File: src/rtl/ysyx_25050141_lsu_if.sv
// Memory-side bus of the load/store unit: a request channel carrying a
// word-aligned address with byte strobes, and a response channel returning
// the read word. The LSU drives the master view, the memory the slave view.
interface ysyx_25050141_lsu_if;
   logic        mem_req_valid;
   logic        mem_req_ready;
   logic [31:0] mem_addr;
   logic        mem_wen;
   logic [3:0]  mem_wstrb;
   logic [31:0] mem_wdata;
   logic        mem_resp_valid;
   logic        mem_resp_ready;
   logic [31:0] mem_rdata;

   modport master (
      output mem_req_valid,
      input  mem_req_ready,
      output mem_addr,
      output mem_wen,
      output mem_wstrb,
      output mem_wdata,
      input  mem_resp_valid,
      output mem_resp_ready,
      input  mem_rdata
   );

   modport slave (
      input  mem_req_valid,
      output mem_req_ready,
      input  mem_addr,
      input  mem_wen,
      input  mem_wstrb,
      input  mem_wdata,
      output mem_resp_valid,
      input  mem_resp_ready,
      output mem_rdata
   );
endinterface

File: src/rtl/ysyx_25050141_lsu.sv
// Load/store unit: takes one memory op from EX, checks alignment, issues a
// single request on the memory bus, waits (bounded by TIMEOUT cycles) for the
// response, then presents one completion beat to the register-file write port.
// Only one op is ever in flight.
module ysyx_25050141_lsu #(
   parameter int TIMEOUT = 255
) (
   input  logic        clk,
   input  logic        rst,
   input  logic        ex_valid,
   output logic        ex_ready,
   input  logic [31:0] ex_addr,
   input  logic [31:0] ex_wdata,
   input  logic        ex_wen,
   input  logic [1:0]  ex_size,
   input  logic        ex_unsigned,
   input  logic [4:0]  ex_rd,
   ysyx_25050141_lsu_if.master mem,
   output logic        wb_valid,
   output logic        wb_we,
   output logic [4:0]  wb_rd,
   output logic [31:0] wb_data,
   output logic        wb_exc
);

   localparam logic [1:0] S_IDLE = 2'd0;
   localparam logic [1:0] S_REQ  = 2'd1;
   localparam logic [1:0] S_RESP = 2'd2;
   localparam logic [1:0] S_WB   = 2'd3;

   localparam logic [8:0] TIMEOUT_C = {1'b0, 8'(TIMEOUT)};

   logic [1:0]  state_q, state_d;
   logic [31:0] addr_q, addr_d;
   logic [31:0] wdata_q, wdata_d;
   logic        wen_q, wen_d;
   logic [1:0]  size_q, size_d;
   logic        unsigned_q, unsigned_d;
   logic [4:0]  rd_q, rd_d;
   logic [7:0]  cnt_q, cnt_d;
   logic [31:0] wb_data_q, wb_data_d;
   logic        wb_exc_q, wb_exc_d;

   logic        ex_misaligned;
   logic [3:0]  store_strb;
   logic [31:0] store_lanes;
   logic [31:0] load_shifted;
   logic [31:0] load_data;
   logic [7:0]  cnt_inc;
   logic        timeout_hit;
   logic        in_req;
   logic        in_wb;

   // Alignment check on the incoming op; size 11 is never legal.
   always_comb begin
      ex_misaligned = 1'b0;
      case (ex_size)
         2'b00:   ex_misaligned = 1'b0;
         2'b01:   ex_misaligned = ex_addr[0];
         2'b10:   ex_misaligned = (ex_addr[1:0] != 2'b00);
         default: ex_misaligned = 1'b1;
      endcase
   end

   // Byte strobes and lane replication for the captured store.
   always_comb begin
      store_strb  = 4'b0000;
      store_lanes = 32'd0;
      case (size_q)
         2'b00: begin
            store_strb  = 4'b0001 << addr_q[1:0];
            store_lanes = {4{wdata_q[7:0]}};
         end
         2'b01: begin
            store_strb  = 4'b0011 << addr_q[1:0];
            store_lanes = {2{wdata_q[15:0]}};
         end
         default: begin
            store_strb  = 4'b1111;
            store_lanes = wdata_q;
         end
      endcase
   end

   // Pick the addressed bytes out of the read word and extend them to 32 bits.
   always_comb begin
      load_shifted = mem.mem_rdata >> {addr_q[1:0], 3'b000};
      load_data    = load_shifted;
      case (size_q)
         2'b00:   load_data = {{24{~unsigned_q & load_shifted[7]}}, load_shifted[7:0]};
         2'b01:   load_data = {{16{~unsigned_q & load_shifted[15]}}, load_shifted[15:0]};
         default: load_data = load_shifted;
      endcase
   end

   // Response-wait counter: saturating increment, and the abort condition
   // fires on the cycle the counter would reach TIMEOUT.
   always_comb begin
      cnt_inc     = (cnt_q == 8'hFF) ? cnt_q : cnt_q + 8'd1;
      timeout_hit = ({1'b0, cnt_q} + 9'd1) >= TIMEOUT_C;
   end

   // Next-state logic: capture the op on accept, walk IDLE/REQ/RESP/WB and
   // latch the completion data and exception flag on the way into WB.
   always_comb begin
      state_d    = state_q;
      addr_d     = addr_q;
      wdata_d    = wdata_q;
      wen_d      = wen_q;
      size_d     = size_q;
      unsigned_d = unsigned_q;
      rd_d       = rd_q;
      cnt_d      = cnt_q;
      wb_data_d  = wb_data_q;
      wb_exc_d   = wb_exc_q;
      case (state_q)
         S_IDLE: begin
            if (ex_valid) begin
               addr_d     = ex_addr;
               wdata_d    = ex_wdata;
               wen_d      = ex_wen;
               size_d     = ex_size;
               unsigned_d = ex_unsigned;
               rd_d       = ex_rd;
               wb_data_d  = 32'd0;
               wb_exc_d   = ex_misaligned;
               state_d    = ex_misaligned ? S_WB : S_REQ;
            end
         end
         S_REQ: begin
            if (mem.mem_req_ready) begin
               state_d = S_RESP;
               cnt_d   = 8'd0;
            end
         end
         S_RESP: begin
            if (mem.mem_resp_valid) begin
               state_d   = S_WB;
               wb_exc_d  = 1'b0;
               wb_data_d = wen_q ? 32'd0 : load_data;
            end else begin
               cnt_d = cnt_inc;
               if (timeout_hit) begin
                  state_d   = S_WB;
                  wb_exc_d  = 1'b1;
                  wb_data_d = 32'd0;
               end
            end
         end
         default: begin
            state_d = S_IDLE;
         end
      endcase
   end

   // State registers; reset drops any in-flight op and returns to IDLE.
   always_ff @(posedge clk or negedge rst) begin
      if (!rst) begin
         state_q    <= S_IDLE;
         addr_q     <= 32'd0;
         wdata_q    <= 32'd0;
         wen_q      <= 1'b0;
         size_q     <= 2'b00;
         unsigned_q <= 1'b0;
         rd_q       <= 5'd0;
         cnt_q      <= 8'd0;
         wb_data_q  <= 32'd0;
         wb_exc_q   <= 1'b0;
      end else begin
         state_q    <= state_d;
         addr_q     <= addr_d;
         wdata_q    <= wdata_d;
         wen_q      <= wen_d;
         size_q     <= size_d;
         unsigned_q <= unsigned_d;
         rd_q       <= rd_d;
         cnt_q      <= cnt_d;
         wb_data_q  <= wb_data_d;
         wb_exc_q   <= wb_exc_d;
      end
   end

   // Outputs are decoded from the state so everything idles at zero, and the
   // request fields stay stable for as long as the memory holds off ready.
   always_comb begin
      in_req              = (state_q == S_REQ);
      in_wb               = (state_q == S_WB);
      ex_ready            = (state_q == S_IDLE);
      mem.mem_req_valid   = in_req;
      mem.mem_addr        = in_req ? {addr_q[31:2], 2'b00} : 32'd0;
      mem.mem_wen         = in_req & wen_q;
      mem.mem_wstrb       = (in_req & wen_q) ? store_strb : 4'b0000;
      mem.mem_wdata       = (in_req & wen_q) ? store_lanes : 32'd0;
      mem.mem_resp_ready  = (state_q == S_RESP);
      wb_valid            = in_wb;
      wb_exc              = in_wb & wb_exc_q;
      wb_data             = in_wb ? wb_data_q : 32'd0;
      wb_rd               = in_wb ? rd_q : 5'd0;
      wb_we               = in_wb & ~wb_exc_q & ~wen_q & (rd_q != 5'd0);
   end

endmodule

File: src/flat_wrapper.sv
// flat-port wrapper written by rule: the top's interface ports become plain ports
module ysyx_25050141_lsu_flat 
#(
   parameter int TIMEOUT = 255
)
  (clk, rst, ex_valid, ex_ready, ex_addr, ex_wdata, ex_wen, ex_size, ex_unsigned, ex_rd, wb_valid, wb_we, wb_rd, wb_data, wb_exc, mem_mem_req_valid, mem_mem_req_ready, mem_mem_addr, mem_mem_wen, mem_mem_wstrb, mem_mem_wdata, mem_mem_resp_valid, mem_mem_resp_ready, mem_mem_rdata);
  ysyx_25050141_lsu_if mem_i ();
  input  logic clk;
  input  logic rst;
  input  logic ex_valid;
  output logic ex_ready;
  input  logic [31:0] ex_addr;
  input  logic [31:0] ex_wdata;
  input  logic ex_wen;
  input  logic [1:0] ex_size;
  input  logic ex_unsigned;
  input  logic [4:0] ex_rd;
  output logic wb_valid;
  output logic wb_we;
  output logic [4:0] wb_rd;
  output logic [31:0] wb_data;
  output logic wb_exc;
  output wire logic [$bits(mem_i.mem_req_valid)-1:0] mem_mem_req_valid;
  input wire logic [$bits(mem_i.mem_req_ready)-1:0] mem_mem_req_ready;
  output wire logic [$bits(mem_i.mem_addr)-1:0] mem_mem_addr;
  output wire logic [$bits(mem_i.mem_wen)-1:0] mem_mem_wen;
  output wire logic [$bits(mem_i.mem_wstrb)-1:0] mem_mem_wstrb;
  output wire logic [$bits(mem_i.mem_wdata)-1:0] mem_mem_wdata;
  input wire logic [$bits(mem_i.mem_resp_valid)-1:0] mem_mem_resp_valid;
  output wire logic [$bits(mem_i.mem_resp_ready)-1:0] mem_mem_resp_ready;
  input wire logic [$bits(mem_i.mem_rdata)-1:0] mem_mem_rdata;
  assign mem_mem_req_valid = mem_i.mem_req_valid;
  assign mem_i.mem_req_ready = mem_mem_req_ready;
  assign mem_mem_addr = mem_i.mem_addr;
  assign mem_mem_wen = mem_i.mem_wen;
  assign mem_mem_wstrb = mem_i.mem_wstrb;
  assign mem_mem_wdata = mem_i.mem_wdata;
  assign mem_i.mem_resp_valid = mem_mem_resp_valid;
  assign mem_mem_resp_ready = mem_i.mem_resp_ready;
  assign mem_i.mem_rdata = mem_mem_rdata;
  ysyx_25050141_lsu #(.TIMEOUT(TIMEOUT)) u_core (.clk(clk), .rst(rst), .ex_valid(ex_valid), .ex_ready(ex_ready), .ex_addr(ex_addr), .ex_wdata(ex_wdata), .ex_wen(ex_wen), .ex_size(ex_size), .ex_unsigned(ex_unsigned), .ex_rd(ex_rd), .mem(mem_i), .wb_valid(wb_valid), .wb_we(wb_we), .wb_rd(wb_rd), .wb_data(wb_data), .wb_exc(wb_exc));
endmodule
File: config.mk
export PLATFORM = asap7
export DESIGN_NAME = ysyx_25050141_lsu_flat
export DESIGN_NICKNAME = d
export VERILOG_FILES = /design/src/rtl/ysyx_25050141_lsu_if.sv /design/src/rtl/ysyx_25050141_lsu.sv /design/src/flat_wrapper.sv
export SDC_FILE = /design/constraint.sdc
export NUM_CORES = 1
export LEC_CHECK = 0
export BUFFER_PORTS_ARGS = -buffer_cell BUFx2_ASAP7_75t_R
export CAP_MARGIN = 0
export CORE_ASPECT_RATIO = 1.1
export CORE_MARGIN = 1
export CORE_UTILIZATION = 54
export CORNER = TC
export CTS_BUF_LIST = BUFx16f_ASAP7_75t_R
export DETAILED_ROUTE_END_ITERATION = 12
export PLACE_DENSITY = 0.88
export SLEW_MARGIN = 30
export SYNTH_ARGS = -nofsm -noshare
export SYNTH_HDL_FRONTEND = slang
export SYNTH_SLANG_ARGS = --single-unit
File: constraint.sdc
# times in ps, capacitances in fF
create_clock -name clk -period 297 [get_ports clk]
set_input_delay 29.7 -clock clk [delete_from_list [all_inputs] [get_ports clk]]
set_output_delay 29.7 -clock clk [all_outputs]
set_load 2 [all_outputs]
## Word-level counts from Yosys, hierarchy flattened

Index checks and enable logic that the tools add are counted.

| operators by class | value |
|---|---|
| $lt $le $gt $ge | 1 |
| equal/unequal tests | 12 |
| add/subtract/negate cells | 2 |
| shift operators | 3 |
| bitwise gates (word level) | 10 |
| mux-type cells | 28 |
| reduce and logical (&&, ||, !) cells | 11 |

Operator list:

| cell | count |
|---|---|
| 2-to-1 mux 32 bit | 7 |
| case mux 32 bit (2 select lines) | 3 |
| right shift 32 x 5 -> 32 bit | 1 |
| 2-to-1 mux 8 bit | 3 |
| case mux 8 bit (2 select lines) | 1 |
| 2-to-1 mux 2 bit | 5 |
| adder 8 x 1 -> 9 bit (second input constant) | 1 |
| greater-or-equal comparator 9 x 8 -> 1 bit (second input constant) | 1 |
| adder 8 x 1 -> 8 bit (second input constant) | 1 |
| == test 8 bit (second input constant) | 1 |
| case mux 4 bit (2 select lines) | 1 |
| bitwise AND 1 bit | 7 |
| == test 2 x 1 -> 1 bit (second input constant) | 3 |
| == test 2 bit (second input constant) | 3 |
| logical NOT 2 bit | 3 |
| inequality test 2 bit (second input constant) | 3 |
| case mux 2 bit (3 select lines) | 1 |
| AND reduction 3 bit | 2 |
| nonzero test 2 bit | 3 |
| 2-to-1 mux 5 bit | 1 |
| nonzero test 5 bit | 1 |
| 2-to-1 mux 4 bit | 1 |
| AND reduction 4 bit | 1 |
| left shift 1 x 2 -> 4 bit (first input constant) | 1 |
| other kinds (8) | 12 |

| storage, ports and cells | value |
|---|---|
| input bits | 110 |
| output and inout bits | 112 |
| bits in registers | 116 |
| word-level logic and storage cells | 77 |

## Longest topological paths before layout

Gate-level depths: netlist of run 1.

| depth | value |
|---|---|
| depth after elaboration | 6 |
| mapped depth | 7 |

## Worst setup path before layout of run 1

No wires, ideal clock.

| timing path | value |
|---|---|
| path type | register to register |
| from | register u_core.cnt_q[4] |
| to | register u_core.wb_exc_q |
| cell stages (with the launch flop) | 7 |
| clock period less this slack | 272.7 ps |
| buffers on the path | 2 |
| arrival | 247.9 ps |
| setup slack | 24.3 ps |
| library setup time | 24.8 ps |
| cell sequence | DFFASRHQNx1 > OR4x1 > OR4x1 > AO221x1 > BUFx6f > BUFx12f > AOI21x1 |

| between the ends | value |
|---|---|
| word-level cells in the longest chain between the ends | 4 |

RTL lines:

| what | line | text |
|---|---|---|
| from (decl) | ysyx_25050141_lsu.sv:40 | `logic [7:0] cnt_q, cnt_d;` |
| from (signal assigned) | ysyx_25050141_lsu.sv:177 | `cnt_q <= cnt_d;` |
| adder 8 x 1 -> 9 bit | ysyx_25050141_lsu.sv:100 | `timeout_hit = ({1'b0, cnt_q} + 9'd1) >= TIMEOUT_C;` |
| greater-or-equal comparator 9 x 8 -> 1 bit | ysyx_25050141_lsu.sv:100 |  |
| inequality test 3 x 2 -> 1 bit (no source line) | n/a |  |
| AND reduction 3 bit (no source line) | n/a |  |
| to (signal assigned) | ysyx_25050141_lsu.sv:179 | `wb_exc_q <= wb_exc_d;` |
| to (decl) | ysyx_25050141_lsu.sv:42 | `logic wb_exc_q, wb_exc_d;` |

No other way between the ends.
A chain may end at the register's enable or synchronous reset.

## Final worst setup path of run 1

| timing path | value |
|---|---|
| from | register u_core.state_q[1] |
| to | output mem_mem_addr[12] |

| between the ends | value |
|---|---|
| word-level cells in the longest chain between the ends | 2 |

RTL lines:

| what | line | text |
|---|---|---|
| from (decl) | ysyx_25050141_lsu.sv:33 | `logic [1:0] state_q, state_d;` |
| from (signal assigned) | ysyx_25050141_lsu.sv:170 | `state_q <= state_d;` |
| == test 2 x 1 -> 1 bit | ysyx_25050141_lsu.sv:186 | `in_req = (state_q == S_REQ);` |
| 2-to-1 mux 32 bit | ysyx_25050141_lsu.sv:190 | `mem.mem_addr = in_req ? {addr_q[31:2], 2'b00} : 32'd0;` |
| to (decl) | flat_wrapper.sv:25 | `output wire logic [$bits(mem_i.mem_addr)-1:0] mem_mem_addr;` |

No other way between the ends.

==> results.toml, run 1 <==
[placed_design]
dp_hpwl_um = 1740
finalWeightedCongestion = 0.594
pre_cts_ws_ps = 21.7
portBuffers = 219

[grt]
grt_usage = 0.129
grt_max_degree = 51
first_global_vias = 7785
grt_first_pass_wirelength_um = 3910
grt_overflow = 0

[floorplan]
die_w_um = 14.8
initial_core_util = 0.553
row_count = 51
io_pins = 222
dieArea_um2 = 237
core_um2 = 175
die_h_um = 16.1

[timing]
rsz0062_at_grt = "yes"
tightest_slew_ps = 118
tns_ps = -4.44
skew_ps = 6.25
fin_ws_ps = -1.78
finalCriticalPeriod_ps = 299
drv_slew = 0
maxSlewHeadroom = 0.630
fmax_ghz = 3.35
fin_crit_sh = 1.01
setup_viol = 4
hold_viol_final = 0

[run]
max_cap_viol_count = 0

[detailed_routing]
drt_iter0_markers = 260
drcViolationCount = 0
detail_route.first_pass.iterations = 4
wl_um = 2760
routed_via_density = 6.97
final_antenna_net_count = 0
num_vias = 8633
routedWlPerCell_um = 2.23

[critical_path]
regToRegEndpoint = "u_core.wb_data_q[29]"
cp-endpoint = "mem_mem_addr[12]"
endpoint_kind = "primary output"
crit_fanout = 8
reg2reg_slack_ps = 8
ff2ff_path_depth = 7
critical_path.cell_chain = "BUFx6f -> BUFx6f -> NAND2x2 -> BUFx16f -> NOR2x1 -> BUFx3"
crit_path_start_kind = "flip-flop"
crit_slowest_cell = "DFFASRHQNx1"
worstReg2RegStart = "u_core.state_q[0]"
critPathKind = "flip-flop to primary output"
crit_required_ps = 267
cp_common_cell = "BUFx6f"
slowest_delay_ps = 68
startpoint = "u_core.state_q[1]"
arrival_ps = 269

[power_and_ir_drop]
power.total_mw = 3.20
p_leak_nw = 116
peakVddDrop_v = 0.00746
power_density_mw_per_mm2 = 23100

[clock_network]
clockRootBuffer = "BUFx16f"
cts_buffers = 17
cts_tree = "built"
cts.clk_slew.worst_paths_ps = 12
cts_max_level = 4
insertion_delay_ps = 60
cts.sinks = 116
clk_path_buf_depth = 2

[status]
status = "finished, violations left"
violations = "negative setup slack"

[logic_synthesis]
synthDistinctLibCells = 36
postSynthCellCount = 696
ys_warn_count = 1
synth_area_um2 = 97.0
synth_top_area_frac = 0.453
syn_area_per_cell_um2 = 0.139
yosysTopAreaCell = "DFFASRHQNx1"
ys_seq_area_frac = 0.453
ys_ff_latch = 116
synth.area.top_cells = "DFFASRHQNx1 (45%), NOR2x1 (10%), AO21x1 (9.6%)"

[cells_and_area]
fill_cells = 709
final_common_cell = "BUFx2"
drive_gt1_frac = 0.477
area_growth_pct = 42.9
nets = 1234
fin_util = 0.790
layout_common_cells = "BUFx2 (234), DFFASRHQNx1 (116), TIEHIx1 (116), AO21x1 (106), NOR2x1 (103)"
antenna_cells = 0
multi_input_area_um2 = 46.8
register_area_um2 = 44.0

[hold_path]
hold_class = "primary input to async pin"
==> sequential cells by signal, indices dropped and copies added (netlist names), 2 cells and up <==
register / cells
u_core.cnt_q: 8
u_core.state_q: 2
u_core.rd_q: 5
u_core.wdata_q: 32
u_core.wb_data_q: 32
u_core.addr_q: 32
u_core.size_q: 2
==> area by class of cell <==
cell class / count / share of cell area
Clock buffer: 17 / 0.0393
Clock inverter: 15 / 0.00967
Inverter: 62 / 0.0208
Multi-Input combinational cell: 464 / 0.338
Sequential cell: 116 / 0.317
Tap cell: 102 / 0.0215
Tie cell: 118 / 0.0372
Timing Repair Buffer: 345 / 0.217
==> metal layers <==
| layer | track usage | wire length [µm] |
|---|---|---|
| M7 | 0 | 0 |
| M6 | 0 | 0 |
| M5 | 0.0417 | 130 |
| M4 | 0.0508 | 398 |
| M3 | 0.269 | 1440 |
| M2 | 0.271 | 790 |
==> metrics by stage <==
step	hold WS [ps]	instance area (µm²)	cells
finish	0.598	139	1239
detailed placement	50.7	120	1111
global placement	50.1	120	1111
CTS	1.88	134	1231
global route	0.740	139	1239
floorplan	8.54	102	812
==> worst min-delay path by stage <==
stage                                      end  slack [ps]  cells after the start              start
after floorplan               u_core.addr_q[0]           9                      0                rst
after global placement         u_core.cnt_q[4]          50                      1                rst
after detailed placement   u_core.wb_data_q[3]          51                      1                rst
after CTS                 u_core.wb_data_q[30]           2                      2  mem_mem_rdata[30]
after global routing      u_core.wb_data_q[30]         0.7                      2  mem_mem_rdata[30]
final                      u_core.wb_data_q[3]         0.6                      2                rst
==> synthesized netlist by cell type <==
library cell,instances
AOI221x1,1
AND5x2,1
TIELOx1,1
AND3x1,8
AO21x1,106
NAND2x1,30
AO21x2,5
TIEHIx1,1
BUFx3,1
INVx1,59
AND4x1,1
DFFASRHQNx1,116
AND2x2,51
OAI21x1,9
INVx2,3
OAI22x1,2
OR3x1,11
AO32x1,2
AOI22x1,1
AOI21x1,9
OR4x1,6
AOI211x1,8
AO221x2,8
AO221x1,9
OA211x2,43
AND3x2,1
OR2x2,13
AO22x2,3
BUFx12f,2
BUFx2,46
AND2x4,1
AO211x2,2
NOR2x1,114
AND5x1,3
OA21x2,15
BUFx6f,4
==> logic make-up (layout without fill, tap and decap cells) <==
family,count (synthesis),in the layout,share of synthesized area
other,2,118,0.000902
AND/OR/NAND/NOR,240,240,0.221
flip-flops,116,116,0.453
AO/OA/AOI/OAI,223,224,0.249
buffers and inverters,115,439,0.0753
==> power breakdown <==
part | internal (mW) | switching [mW] | leakage (nW)
clock network | 0.415 | 0.256 | 10.3
logic | 0.803 | 0.796 | 86.8
registers | 0.736 | 0.192 | 19.0
total | 1.95 | 1.24 | 116
==> what timing repair did <==
| action | in CTS | in global routing |
|---|---|---|
| hold buffers | 74 | 0 |
| pin swaps | 2 | 14 |
| setup buffers | 9 | 5 |
| setup endpoints to repair | 92 | 145 |
| gates resized for setup | 29 | 111 |
| endpoints found under the hold margin | 107 | 0 |
| gates cloned | 5 | 3 |
==> worst max-delay path: cells and delay by family, from the launching register on <==
kind | cells | cell delay [ps]
buffers and inverters | 4 | 98
flip-flops | 1 | 68
AND/OR/NAND/NOR | 2 | 38
Power figures use the tool's default switching activity.
==> run 2: changes to the inputs <==
--- a/config.mk
+++ b/config.mk
@@ -8,13 +8,13 @@
 export BUFFER_PORTS_ARGS = -buffer_cell BUFx2_ASAP7_75t_R
 export CAP_MARGIN = 0
 export CORE_ASPECT_RATIO = 1.1
-export CORE_MARGIN = 1
+export CORE_MARGIN = 0.75
 export CORE_UTILIZATION = 54
 export CORNER = TC
 export CTS_BUF_LIST = BUFx16f_ASAP7_75t_R
 export DETAILED_ROUTE_END_ITERATION = 12
+export HOLD_SLACK_MARGIN = 8.0
 export PLACE_DENSITY = 0.88
-export SLEW_MARGIN = 30
 export SYNTH_ARGS = -nofsm -noshare
 export SYNTH_HDL_FRONTEND = slang
 export SYNTH_SLANG_ARGS = --single-unit
==> run 2 against run 1 <==
  * The flow still finishes with violations (negative setup slack)
  * Total power down 1.2%
  * Routed wire length up 2.2%
  * Worst setup slack worse by 3.5 ps
  * Hold slack better by 8.8 ps
  * Core utilization up 0.90 points
  * Critical endpoint is now mem_mem_wdata[9]
  * Via count up 3.4%
  * Clock power about the same
==> results.toml, run 2 (synthesis results as in run 1) <==
[cells_and_area]
register_area_um2 = 44.0
area_growth_pct = 44.5
antenna_cells = 0
fin_cells = 1292
fill_cells = 697
final_common_cell = "BUFx2"
fin_util = 0.799
drive_gt1_frac = 0.491
nets = 1287
multi_input_area_um2 = 45.9
reg_top3 = "u_core.addr_q: 32 flops, u_core.wb_data_q: 32 flops, u_core.wdata_q: 32 flops"
layout_common_cells = "BUFx2 (314), DFFASRHQNx1 (116), TIEHIx1 (116), NOR2x1 (114), AO21x1 (106)"

[grt]
grt_util_m3 = 0.323
grt_usage = 0.146
grt-busiest-layer = "M3"
grt_util_m2 = 0.293
grt_first_pass_wirelength_um = 4130
grt_max_degree = 52
first_global_vias = 8277
grt_overflow = 0
grtUsagem4 = 0.0417

[run]
max_cap_viol_count = 0

[detailed_routing]
routedWlPerCell_um = 2.18
drt_iter0_markers = 312
detail_route.first_pass.iterations = 4
wl_um = 2820
routed_via_density = 6.91
drcViolationCount = 0
num_vias = 8929
final_antenna_net_count = 0

[timing]
finalCriticalPeriod_ps = 302
setup_viol = 16
rsz0062_at_grt = "yes"
tightest_slew_ps = 154
skew_ps = 5.35
fmax_ghz = 3.31
holdWs_ps = 9.43
maxSlewHeadroom = 0.520
drv_slew = 0
fin_ws_ps = -5.28
fin_crit_sh = 1.02
hold_viol_final = 0

[critical_path]
crit_fanout = 8
cp_common_cell = "BUFx6f"
critical_path.cell_chain = "BUFx6f -> NAND2x2 -> BUFx6f -> NAND2x1 -> OA211x2 -> BUFx3"
critPathKind = "flip-flop to primary output"
crit_buf_inv = 3
arrival_ps = 273
slowest_delay_ps = 69
crit_family = "buffers and inverters"
endpoint_kind = "primary output"
crit_path_start_kind = "flip-flop"
crit_required_ps = 267
crit_slowest_cell = "DFFASRHQNx1"

[floorplan]
row_count = 51
die_w_um = 14.3
core_um2 = 175
initial_core_util = 0.553
io_pins = 222
dieArea_um2 = 222
die_h_um = 15.6

[clock_network]
cts.sinks = 116
cts_buffers = 17
clk_path_buf_depth = 2
cts.clk_slew.worst_paths_ps = 12
cts_tree = "built"
clockRootBuffer = "BUFx16f"
cts_max_level = 4
insertion_delay_ps = 58

[power_and_ir_drop]
peakVddDrop_v = 0.00744
power.total_mw = 3.16
p_leak_nw = 113
power_density_mw_per_mm2 = 22500

[placed_design]
pre_cts_ws_ps = 23.4
portBuffers = 219
finalWeightedCongestion = 0.571
dp.cells = 1111
dp_hpwl_um = 1710

[status]
status = "finished, violations left"
violations = "negative setup slack"

[hold_path]
hold_class = "primary input to flip-flop"
## run 2: cell count changes in the layout (fill, tap and decap cells not counted), sizes merged
cell	delta
OA211	-1
CKINVDC	+1
BUF	+54
INV	-1
## run 2: what timing repair did
| item | in CTS | in global routing |
|---|---|---|
| hold buffers | 121 | 7 |
| resized for setup | 14 | 63 |
| hold endpoints to repair | 117 | 7 |
| pin swaps | 5 | 3 |
| gates cloned | 0 | 5 |
| setup buffers | 13 | 3 |
| setup endpoints to repair | 92 | 99 |
## run 2: path summary, 6_finish.rpt
kind	startpoint	to	slack, ps	cells after the start
max in group asynchronous	rst	u_core.rd_q[2]	207	4
worst max register to register	u_core.state_q[0]	u_core.wdata_q[16]	5	6
worst max-delay path	u_core.size_q[0]	mem_mem_wdata[9]	-5	6
min in group asynchronous	rst	u_core.rd_q[0]	21	4
worst min register to register	u_core.wb_data_q[3]	u_core.wb_data_q[3]	59	1
worst min-delay path	ex_addr[3]	u_core.addr_q[3]	9	3
## run 2: cell type report
cell class	count	share of cell area
clock inverter	15	0.0111
inverter	62	0.0205
timing repair buffer	399	0.230
sequential	116	0.314
multi-input combinational	463	0.328
clock buffer	17	0.0389
tap	102	0.0212
tie	118	0.0368
## run 2: where the power goes
group          switching, mW  internal, mW  total, mW
logic                  0.796         0.773       1.57
registers              0.185         0.736      0.921
clock network          0.254         0.415      0.669
## run 2: through the flow
stage	area, µm²	TNS [ps]
2_1_floorplan	102	0
3_3_place_gp	120	0
3_5_place_dp	120	0
4_1_cts	137	-1.44
5_1_grt	140	-216
6_report	140	-36.6
## run 2: tightest hold or removal path: stages
cell    delay (ps)
BUFx2           15
BUFx2           17
AO21x1          19
## run 2: per-layer routing
metal  part of all wire  wire, µm
M7                    0         0
M3                 0.53      1500
M4                 0.13       360
M5                0.053       149
M2                 0.28       803
M6                    0         0
